<file path="config.mk">
export PLATFORM = ihp-sg13g2
export DESIGN_NAME = fft_frame_serializer
export DESIGN_NICKNAME = d
export VERILOG_FILES = /design/src/rtl/fft_frame_serializer.sv
export SDC_FILE = /design/constraint.sdc
export NUM_CORES = 1
export LEC_CHECK = 0
export BUFFER_PORTS_ARGS = -buffer_cell sg13g2_buf_2
export CORE_MARGIN = 22
export CORE_UTILIZATION = 63
export DETAILED_ROUTE_END_ITERATION = 7
export PLACE_DENSITY = 0.87
export REMOVE_ABC_BUFFERS = 1
export SLEW_MARGIN = 30
export SYNTH_ARGS = -nofsm -noshare
export SYNTH_HDL_FRONTEND = slang
export SYNTH_SLANG_ARGS = --single-unit
</file>
<file path="constraint.sdc">
create_clock -name clk -period 2.6 [get_ports clk]
set_input_delay 0.52 -clock clk [delete_from_list [all_inputs] [get_ports clk]]
set_output_delay 0.52 -clock clk [all_outputs]
set_load 0.005 [all_outputs]
</file>
<file path="src/rtl/fft_frame_serializer.sv">
// Ping-pong frame store behind the parallel FFT core: captures whole frames on
// frame_valid and replays them one bin per beat on a valid/ready stream.
module fft_frame_serializer #(
    parameter int DATA_WIDTH = 11,
    parameter int POW        = 3,
    parameter int OUT_WIDTH  = DATA_WIDTH + 2*POW,
    parameter int CNT_WIDTH  = 16
) (
    input  logic                               clk,
    input  logic                               rst,
    input  logic [(2**POW)-1:0][OUT_WIDTH-1:0] frame_r,
    input  logic [(2**POW)-1:0][OUT_WIDTH-1:0] frame_i,
    input  logic                               frame_valid,
    output logic signed [OUT_WIDTH-1:0]        m_data_r,
    output logic signed [OUT_WIDTH-1:0]        m_data_i,
    output logic [POW-1:0]                     m_index,
    output logic                               m_sop,
    output logic                               m_eop,
    output logic                               m_valid,
    input  logic                               m_ready,
    output logic                               ovf,
    input  logic                               ovf_clr,
    output logic [CNT_WIDTH-1:0]               drop_cnt
);
    localparam int              N        = 2**POW;
    localparam int              WORD_W   = 2*OUT_WIDTH;
    localparam logic [POW-1:0]  LAST_IDX = POW'(N-1);

    // Bank-level state
    logic [1:0]           r_full;
    logic                 r_wr_bank;
    logic                 r_rd_bank;
    logic [POW-1:0]       r_idx;
    logic                 r_ovf;
    logic [CNT_WIDTH-1:0] r_drop_cnt;

    // Frame storage, one {real, imag} word per bin per bank
    logic [WORD_W-1:0]    r_buf [2][N];

    logic [WORD_W-1:0]    w_bin [N];
    logic [WORD_W-1:0]    w_rd_word;

    logic                 w_valid;
    logic                 w_fire;
    logic                 w_last_beat;
    logic                 w_capture;
    logic                 w_drop;
    logic                 w_cnt_sat;

    logic [1:0]           w_full_next;
    logic                 w_wr_bank_next;
    logic                 w_rd_bank_next;
    logic [POW-1:0]       w_idx_next;
    logic                 w_ovf_next;
    logic [CNT_WIDTH-1:0] w_drop_cnt_next;

    genvar gi;
    generate
        for (gi = 0; gi < N; gi++) begin : g_pack
            assign w_bin[gi] = {frame_r[gi], frame_i[gi]};
        end
    endgenerate

    assign w_valid     = r_full[r_rd_bank];
    assign w_fire      = w_valid & m_ready;
    assign w_last_beat = w_fire & (r_idx == LAST_IDX);

    // A frame may land in the bank whose last beat leaves this very cycle.
    assign w_capture = frame_valid &
                       (~r_full[r_wr_bank] | (w_last_beat & (r_wr_bank == r_rd_bank)));
    assign w_drop    = frame_valid & ~w_capture;
    assign w_cnt_sat = &r_drop_cnt;

    always_comb begin
        w_full_next     = r_full;
        w_wr_bank_next  = r_wr_bank;
        w_rd_bank_next  = r_rd_bank;
        w_idx_next      = r_idx;
        w_ovf_next      = r_ovf;
        w_drop_cnt_next = r_drop_cnt;

        if (w_fire) begin
            if (w_last_beat) begin
                w_idx_next     = '0;
                w_rd_bank_next = ~r_rd_bank;
            end else begin
                w_idx_next = r_idx + 1'b1;
            end
        end

        // Release first, so a same-cycle capture into that bank keeps it full.
        if (w_last_beat) begin
            w_full_next[r_rd_bank] = 1'b0;
        end
        if (w_capture) begin
            w_full_next[r_wr_bank] = 1'b1;
            w_wr_bank_next         = ~r_wr_bank;
        end

        if (w_drop) begin
            w_ovf_next = 1'b1;
            if (!w_cnt_sat) begin
                w_drop_cnt_next = r_drop_cnt + 1'b1;
            end
        end else if (ovf_clr) begin
            w_ovf_next = 1'b0;
        end
    end

    always_ff @(posedge clk) begin
        if (rst) begin
            r_full     <= '0;
            r_wr_bank  <= 1'b0;
            r_rd_bank  <= 1'b0;
            r_idx      <= '0;
            r_ovf      <= 1'b0;
            r_drop_cnt <= '0;
        end else begin
            r_full     <= w_full_next;
            r_wr_bank  <= w_wr_bank_next;
            r_rd_bank  <= w_rd_bank_next;
            r_idx      <= w_idx_next;
            r_ovf      <= w_ovf_next;
            r_drop_cnt <= w_drop_cnt_next;
        end
    end

    always_ff @(posedge clk) begin
        if (rst) begin
            for (int b = 0; b < 2; b++) begin
                for (int k = 0; k < N; k++) begin
                    r_buf[b][k] <= '0;
                end
            end
        end else if (w_capture) begin
            for (int k = 0; k < N; k++) begin
                r_buf[r_wr_bank][k] <= w_bin[k];
            end
        end
    end

    assign w_rd_word = r_buf[r_rd_bank][r_idx];

    assign m_data_r = $signed(w_rd_word[WORD_W-1:OUT_WIDTH]);
    assign m_data_i = $signed(w_rd_word[OUT_WIDTH-1:0]);
    assign m_index  = r_idx;
    assign m_sop    = (r_idx == '0);
    assign m_eop    = (r_idx == LAST_IDX);
    assign m_valid  = w_valid;
    assign ovf      = r_ovf;
    assign drop_cnt = r_drop_cnt;

endmodule

</file>
==> impl_metrics.yaml, run 1 <==
yosys:
  ys_warn_count: 1
  yosysTopAreaCellShare_pct: 55.32
  synth.distinct_cells: 26
  yosys-top-cells-area: "dfrbpq_1, mux4_1, o21ai_1"
  synth.avg_cell_area_um2: 20.70
  syn_area_um2: 50390
  yosysSeqAreaShare_pct: 55.32
  ys_ff_latch: 569
  synthCells: 2434
  synth_largest_area_cell: "dfrbpq_1"
layout:
  final_util_pct: 77.69
  postLayoutCellArea_um2: 61440
  fin_cells: 3533
  area_growth_pct: 21.93
  drive_gt1_share_pct: 13.25
  diodes: 0
  layout.nets: 3802
  mostFrequentLayoutCells: "dfrbpq_1, tiehi, o21ai_1"
place:
  hpwl_um: 81320
  dp.cells: 3434
  globalplace.congestion: 0.5746
  io_buffers: 333
  dpl_cell_area_um2: 56980
global_routing:
  grt_pass1_wl_um: 169000
  grt_pass1_vias: 22520
  grt.total_usage_pct: 13.42
  antenna_found_initial: 0
  grt_max_degree: 17
  overflow: 0
routing:
  vias: 22450
  drtIter0Drc: 1551
  top_layer_used: "Metal5"
  wl_metal4_um: 6699
  wl_metal2_um: 60240
  wirelength_um: 112900
  drcViolationCount: 0
  routed_via_density: 6.355
  wl_metal3_um: 45950
  wire_per_inst_um: 31.96
  postRouteAntennaNets: 0
  first_pass_iters: 5
critical_path:
  crit_family: "buffers and inverters"
  cp_data_required_time_ps: 2080
  r2r-start: "m_index[0]$_SDFFE_PP0P_"
  crit_type: "reg2out"
  critical_path_arrival_ps: 1860
  worstReg2RegEnd: "r_buf[0][9]$_SDFFCE_PN0P_"
  path_depth: 6
  crit_path_start_kind: "flop"
  cpPeakStageDelay_ps: 320
  crit_buf_inv: 4
  critPathMaxFanout: 8
  worst-r2r-setup-slack_ps: 510
  cp_cell_sequence: "buf_1 -> buf_4 -> buf_1 -> mux4_1 -> mux4_1 -> buf_2"
  slowest_stage: "dfrbpq_1"
  end_kind: "primary output"
  rr_worst_depth: 10
sta:
  fin_crit_ps: 2384
  max_freq_mhz: 419.5
  fin_skew_ps: 6.218
  drv_slew: 0
  hold_ws_ps: 283.3
  worstMarginPinSlew_ps: 506.7
  fanout_violations: 1
  rsz0062_at_grt: "false"
  hold_viol: 0
  period_share_pct: 91.69
  slew_headroom_pct: 79.79
  setup_tns_ps: 0
  setup_viol: 0
clock_network:
  numCtsBuffers: 89
  h-tree-depth: 4
  cts-root-buf: "buf_16"
  cts_setup_buffers: 0
  clkLatencyLatePin_ps: 320
  cts.sinks: 569
  cts_hold_buf: 0
  clock_path_buffers: 3
  clk_pin_slew_ps: 20
  tritoncts: "done"
power_and_ir_drop:
  comb_power_share_pct: 6.8
  leakagePower_nw: 1586
  internal-power_mw: 18.67
  swShare_pct: 16.61
  irDropWorstVdd_v: 0.01300
  power_switching_mw: 3.717
  p_seq_share_pct: 56.6
  p_per_area_nw_per_um2: 364.4
  p_clk_share_pct: 36.6
min_path:
  whs_path_depth: 2
  hold_class: "reg2reg"
  min_from: "r_buf[1][228]$_DFFE_PP_"
  hold_end: "r_buf[1][228]$_DFFE_PP_"
floorplanning:
  dieArea_um2: 106800
  nWellTaps: 0
  core_area_um2: 79080
  row_count: 74
  ios: 334
  die_x_um: 326.8
  fp.dieH_um: 326.8
  start_util_pct: 63.71
run:
  drv_cap: 0
status:
  status: "complete, but fails checks"
  violations: "fanout limit"
[power by group through the flow]
stage / clock network, mW / registers, mW / logic, mW
finish: 8.19 / 12.7 / 1.53
global route: 8.48 / 12.7 / 1.65
CTS: 8.18 / 12.7 / 1.49
detailed placement: 0 / 12.7 / 1.45
global placement: 0 / 12.7 / 1.40
floorplan: 0 / 12.7 / 1.26
[how the worst max path moves through the flow]
stage	slack, ps	to	from
2_1_floorplan	-9490	r_buf[0][0]$_SDFFCE_PN0P_	m_index[0]$_SDFFE_PP0P_
3_3_place_gp	580	m_data_i[2]	m_index[0]$_SDFFE_PP0P_
3_5_place_dp	440	r_buf[0][9]$_SDFFCE_PN0P_	m_ready
4_1_cts	50	m_data_i[9]	m_index[0]$_SDFFE_PP0P_
5_1_grt	70	m_data_i[2]	m_index[0]$_SDFFE_PP0P_
6_report	220	m_data_i[2]	m_index[0]$_SDFFE_PP0P_
[tightest hold or removal path, stage by stage, from the launching register on]
cell	delay, ps
dfrbpq_1	170
nand2_1	40
o21ai_1	40
[Yosys cell counts (all sizes together)]
library cell	n
nand2	279
nand3	5
dfrbpq	569
o21ai	552
nand2b	2
mux4	170
or3	4
a21oi	21
buf	220
nor2b	4
xnor2	2
nor3	12
and3	7
tiehi	1
xor2	2
or2	1
mux2	4
inv	276
nor2	9
nand4	8
and4	7
and2	5
nand3b	274
[kinds of logic after synthesis]
| group | after synthesis | synth area share [%] |
|---|---|---|
| and+or+nand+nor | 617 | 12.23 |
| AOI/OAI and AO/OA | 573 | 10.32 |
| DFF | 569 | 55.32 |
| buffers and inverters | 496 | 9.003 |
| muxes | 174 | 13.00 |
| xor gates and xnor gates | 4 | 0.1152 |
| other | 1 | 0.01440 |
[per-layer routing]
layer | GRT usage [%] | vias up
Metal1 | - | 10700
Metal2 | 35.59 | 10740
Metal3 | 19.22 | 996
Metal4 | 0.6758 | 11
Metal5 | 0 | -
[through the flow]
step,worst slack [ps],power (mW)
final,216.0,22.39
after global routing,66.18,22.82
after CTS,49.95,22.33
after detailed placement,444.9,14.19
after global placement,580.3,14.11
after floorplan,-9488,14.00
[sequential cells by signal, indices dropped and copies added, names as in the netlist, named ones only]
name	cells
ovf	1
drop_cnt	16
r_buf	544
r_rd_bank	1
r_wr_bank	1
m_index	3
r_full	2
[timing repair]
item / CTS / global route
resized for setup: 0 / 1
endpoints found under the hold margin: 0 / 0
endpoints found under the setup margin: 0 / 1
[layout make-up]
class                           count  area, um^2
Multi-Input combinational cell   1368       17970
Clock inverter                      1       5.443
Fill cell                        2792       17650
Sequential cell                   569       27870
Timing Repair Buffer              652        5510
Inverter                          276        1502
Clock buffer                       98        4445
Tie cell                          569        4130
(Power assumes the default switching activity.)
==> run 2: changes to the inputs <==
--- a/config.mk
+++ b/config.mk
@@ -7,9 +7,9 @@
 export LEC_CHECK = 0
 export BUFFER_PORTS_ARGS = -buffer_cell sg13g2_buf_2
 export CORE_MARGIN = 22
-export CORE_UTILIZATION = 63
+export CORE_UTILIZATION = 58
 export DETAILED_ROUTE_END_ITERATION = 7
-export PLACE_DENSITY = 0.87
+export PLACE_DENSITY = 0.81
 export REMOVE_ABC_BUFFERS = 1
 export SLEW_MARGIN = 30
 export SYNTH_ARGS = -nofsm -noshare
==> constraint.sdc (replaced) <==
create_clock -name clk -period 2.4 [get_ports clk]
set_input_delay 0.48 -clock clk [delete_from_list [all_inputs] [get_ports clk]]
set_output_delay 0.48 -clock clk [all_outputs]
set_load 0.005 [all_outputs]
==> impl_metrics.yaml, run 2 (same netlist as run 1, synthesis figures left out) <==
layout:
  fin_cells: 3534
  mostFrequentLayoutCells: "dfrbpq_1, tiehi, o21ai_1"
  area_growth_pct: 21.85
  postLayoutCellArea_um2: 61400
  diodes: 0
  final_util_pct: 71.69
  layout.nets: 3803
  largest_register_ffs: 544
  drive_gt1_share_pct: 13.19
  regMostFlops: "r_buf"
place:
  io_buffers: 333
  hpwl_um: 81360
  dpl_cell_area_um2: 56940
  globalplace.congestion: 0.5617
  dp.cells: 3435
  dp_slack_ps: 418.2
sta:
  hold_viol: 0
  fin_crit_ps: 2232
  setup_tns_ps: 0
  fin_skew_ps: 9.913
  slew_headroom_pct: 77.54
  max_freq_mhz: 447.9
  hold_ws_ps: 283.3
  setup_viol: 0
  rsz0062_at_grt: "false"
  setup_slack_ps: 167.6
  period_share_pct: 93.02
  drv_slew: 0
  worstMarginPinSlew_ps: 563.2
  fanout_violations: 1
critical_path:
  critPathMaxFanout: 8
  rr_worst_depth: 8
  worstReg2RegEnd: "r_buf[1][188]$_DFFE_PP_"
  end_kind: "primary output"
  critical_path_arrival_ps: 1750
  crit_type: "reg2out"
  r2r-start: "m_index[2]$_SDFFE_PP0P_"
  cp_data_required_time_ps: 1920
  worst-r2r-setup-slack_ps: 630
  crit_path_start_kind: "flop"
global_routing:
  grt_max_degree: 17
  antenna_found_initial: 0
  grt.total_usage_pct: 11.49
  grt_pass1_vias: 21790
  overflow: 0
  grt_pass1_wl_um: 158300
clock_network:
  clkLatencyLatePin_ps: 320
  cts.sinks: 569
  clock_path_buffers: 3
  h-tree-depth: 4
  numCtsBuffers: 89
  cts-root-buf: "buf_16"
  tritoncts: "done"
  cts_setup_buffers: 0
  clk_pin_slew_ps: 20
routing:
  vias: 21030
  routed_via_density: 5.951
  first_pass_iters: 5
  wire_per_inst_um: 29.39
  drcViolationCount: 0
  postRouteAntennaNets: 0
  drtIter0Drc: 1288
  wirelength_um: 103900
floorplanning:
  dieArea_um2: 114700
  ios: 334
  start_util_pct: 58.83
  fp.dieH_um: 338.7
  die_x_um: 338.7
  core_area_um2: 85640
  row_count: 77
  nWellTaps: 0
status:
  status: "complete, but fails checks"
  violations: "fanout limit"
min_path:
  hold_class: "reg2reg"
  whs_path_depth: 2
  min_from: "r_buf[1][227]$_DFFE_PP_"
  hold_end: "r_buf[1][227]$_DFFE_PP_"
power_and_ir_drop:
  p_per_area_nw_per_um2: 392.6
  irDropWorstVdd_v: 0.007568
  leakagePower_nw: 1941
  p_total_mw: 24.10
run:
  drv_cap: 0
[run 2: what timing repair did]
| action | in CTS | in global routing |
|---|---|---|
| hold buffers | 0 | 0 |
| endpoints found under the setup margin | 0 | 2 |
| gates resized for setup | 0 | 1 |
[run 2: worst max-delay path: stages (launching register included)]
cell      delay [ps]
dfrbpq_1         290
buf_4            210
buf_1            290
mux4_1           320
mux4_1           220
buf_2            100
[run 2: where the power goes]
| part | switching, mW | internal, mW | total [mW] |
|---|---|---|---|
| registers | 0.191 | 13.5 | 13.7 |
| logic | 0.828 | 0.778 | 1.61 |
| clock network | 2.87 | 5.92 | 8.79 |
[run 2: worst max-delay path by stage]
| stage | startpoint | endpoint | slack (ps) | cells past startpoint |
|---|---|---|---|---|
| 4_1_cts | m_index[0]$_SDFFE_PP0P_ | m_data_i[7] | 70 | 5 |
| 5_1_grt | m_index[0]$_SDFFE_PP0P_ | m_data_r[9] | 1 | 6 |
| 3_5_place_dp | m_ready | r_buf[1][188]$_DFFE_PP_ | 420 | 9 |
| 6_report | m_index[0]$_SDFFE_PP0P_ | m_data_r[2] | 170 | 5 |
| 3_3_place_gp | m_index[0]$_SDFFE_PP0P_ | m_data_r[9] | 490 | 6 |
| 2_1_floorplan | m_index[0]$_SDFFE_PP0P_ | r_buf[0][0]$_SDFFCE_PN0P_ | -9690 | 4 |
[run 2: area by class of cell]
cell class	count	area, um^2
clock buffer	98	4445
clock inverter	1	5.443
tie	569	4130
timing repair buffer	653	5470
fill	3566	24250
sequential	569	27870
multi-input combinational	1368	17970
inverter	276	1502
[run 2: layer usage]
metal   vias to the layer above  track usage, %  wire length [um]
Metal5                        -               0                11
Metal4                        4          0.2498              3911
Metal3                      627           17.24             43410
Metal2                     9704           29.77             56520
Metal1                    10700               -                 -
==> run 3: changes to the inputs <==
--- a/config.mk
+++ b/config.mk
@@ -9,7 +9,7 @@
 export CORE_MARGIN = 22
 export CORE_UTILIZATION = 58
 export DETAILED_ROUTE_END_ITERATION = 7
-export PLACE_DENSITY = 0.81
+export PLACE_DENSITY = 0.79
 export REMOVE_ABC_BUFFERS = 1
 export SLEW_MARGIN = 30
 export SYNTH_ARGS = -nofsm -noshare
==> impl_metrics.yaml, run 3 (same netlist as run 1, synthesis figures left out) <==
clock_network:
  cts-root-buf: "buf_16"
  cts_hold_buf: 0
  clk_pin_slew_ps: 20
  cts_setup_buffers: 0
  cts.sinks: 569
  numCtsBuffers: 89
  h-tree-depth: 4
  clkLatencyLatePin_ps: 330
  clock_path_buffers: 3
  tritoncts: "done"
  post_cts_resized: 0
global_routing:
  use_metal4_pct: 0.3085
  overflow: 0
  grt_pass1_wl_um: 159500
  grt_util_metal3_pct: 17.76
  grt_max_degree: 17
  busiest_layer: "Metal2"
  grt_pass1_vias: 22010
  antenna_found_initial: 0
  grtUsagemetal2_pct: 29.67
  grt.total_usage_pct: 11.62
sta:
  fin_skew_ps: 11.31
  max_freq_mhz: 445.5
  hold_viol: 0
  period_share_pct: 93.54
  setup_tns_ps: 0
  fanout_violations: 1
  worstMarginPinSlew_ps: 416.5
  slew_headroom_pct: 83.39
  fin_crit_ps: 2245
  setup_slack_ps: 155.1
  drv_slew: 0
  setup_viol: 0
  rsz0062_at_grt: "false"
routing:
  routed_via_density: 5.933
  vias: 21000
  postRouteAntennaNets: 0
  drcViolationCount: 0
  drtIter0Drc: 1072
  wirelength_um: 104400
  first_pass_iters: 5
  wire_per_inst_um: 29.50
critical_path:
  path_depth: 5
  cpPeakStageDelay_ps: 310
  slowest_stage: "buf_1"
  cp_data_required_time_ps: 1920
  rr_worst_depth: 9
  end_kind: "primary output"
  crit_top_cell: "mux4_1"
  worst-r2r-setup-slack_ps: 550
  crit_path_start_kind: "flop"
  crit_buf_inv: 3
  critical_path_arrival_ps: 1760
  critPathMaxFanout: 8
  crit_family: "buffers and inverters"
  cp_cell_sequence: "buf_4 -> buf_1 -> mux4_1 -> mux4_1 -> buf_2"
  crit_type: "reg2out"
layout:
  fin_cells: 3539
  layout.nets: 3808
  final_util_pct: 71.84
  diodes: 0
  drive_gt1_share_pct: 13.48
  largest_register_ffs: 544
  regMostFlops: "r_buf"
  mostFrequentLayoutCells: "dfrbpq_1, tiehi, o21ai_1"
  area_growth_pct: 22.11
  postLayoutCellArea_um2: 61520
place:
  dp.cells: 3440
  dpl_cell_area_um2: 57070
  io_buffers: 333
  globalplace.congestion: 0.5577
  dp_slack_ps: 461.0
  hpwl_um: 82130
min_path:
  hold_class: "reg2reg"
  whs_path_depth: 2
floorplanning:
  row_count: 77
  core_area_um2: 85640
  die_x_um: 338.7
  dieArea_um2: 114700
  start_util_pct: 58.83
  ios: 334
  fp.dieH_um: 338.7
  nWellTaps: 0
status:
  status: "complete, but fails checks"
  violations: "fanout limit"
power_and_ir_drop:
  leakagePower_nw: 1923
  irDropWorstVdd_v: 0.007975
  p_per_area_nw_per_um2: 391.7
run:
  drv_cap: 0
-- run 3: cell count changes in the layout (fill, tap and decap cells not counted) --
cell / change
buf_1: -6
buf_2: +6
buf_8: +5
-- run 3: metrics by stage --
step / hold slack, ps / power [mW]
6_report: 280.7 / 24.10
3_3_place_gp: 271.2 / 15.32
2_1_floorplan: 262.2 / 15.17
3_5_place_dp: 275.6 / 15.38
4_1_cts: 257.7 / 24.12
5_1_grt: 282.2 / 24.66
-- run 3: report_power, final --
| part | internal (mW) | switching, mW |
|---|---|---|
| Combinational | 0.786 | 0.837 |
| Clock | 5.92 | 2.85 |
| Sequential | 13.5 | 0.189 |
-- run 3: per-layer routing --
layer / part of all wire (%) / wire (um)
Metal5: 0.00096 / 1
Metal4: 3.2 / 3381
Metal3: 43 / 44460
Metal2: 54 / 56560
-- run 3: final timing paths --
check,endpoint,start
worst max-delay path,m_data_r[14],m_index[0]$_SDFFE_PP0P_
worst min-delay path,r_buf[1][226]$_DFFE_PP_,r_buf[1][226]$_DFFE_PP_
worst max register to register,r_buf[0][201]$_SDFFCE_PN0P_,m_index[2]$_SDFFE_PP0P_
worst min register to register,r_buf[1][226]$_DFFE_PP_,r_buf[1][226]$_DFFE_PP_
-- run 3: final cells by class --
type | instances | area (um^2)
Inverter | 276 | 1502
Sequential cell | 569 | 27870
Timing Repair Buffer | 658 | 5599
Fill cell | 3632 | 24120
Multi-Input combinational cell | 1368 | 17970
Tie cell | 569 | 4130
Clock buffer | 98 | 4445
Clock inverter | 1 | 5.443
-- run 3: worst min-delay path, cell delays in order, from the launching register on --
cell and delay [ps]:
dfrbpq_1 170, nand2_1 40, o21ai_1 40
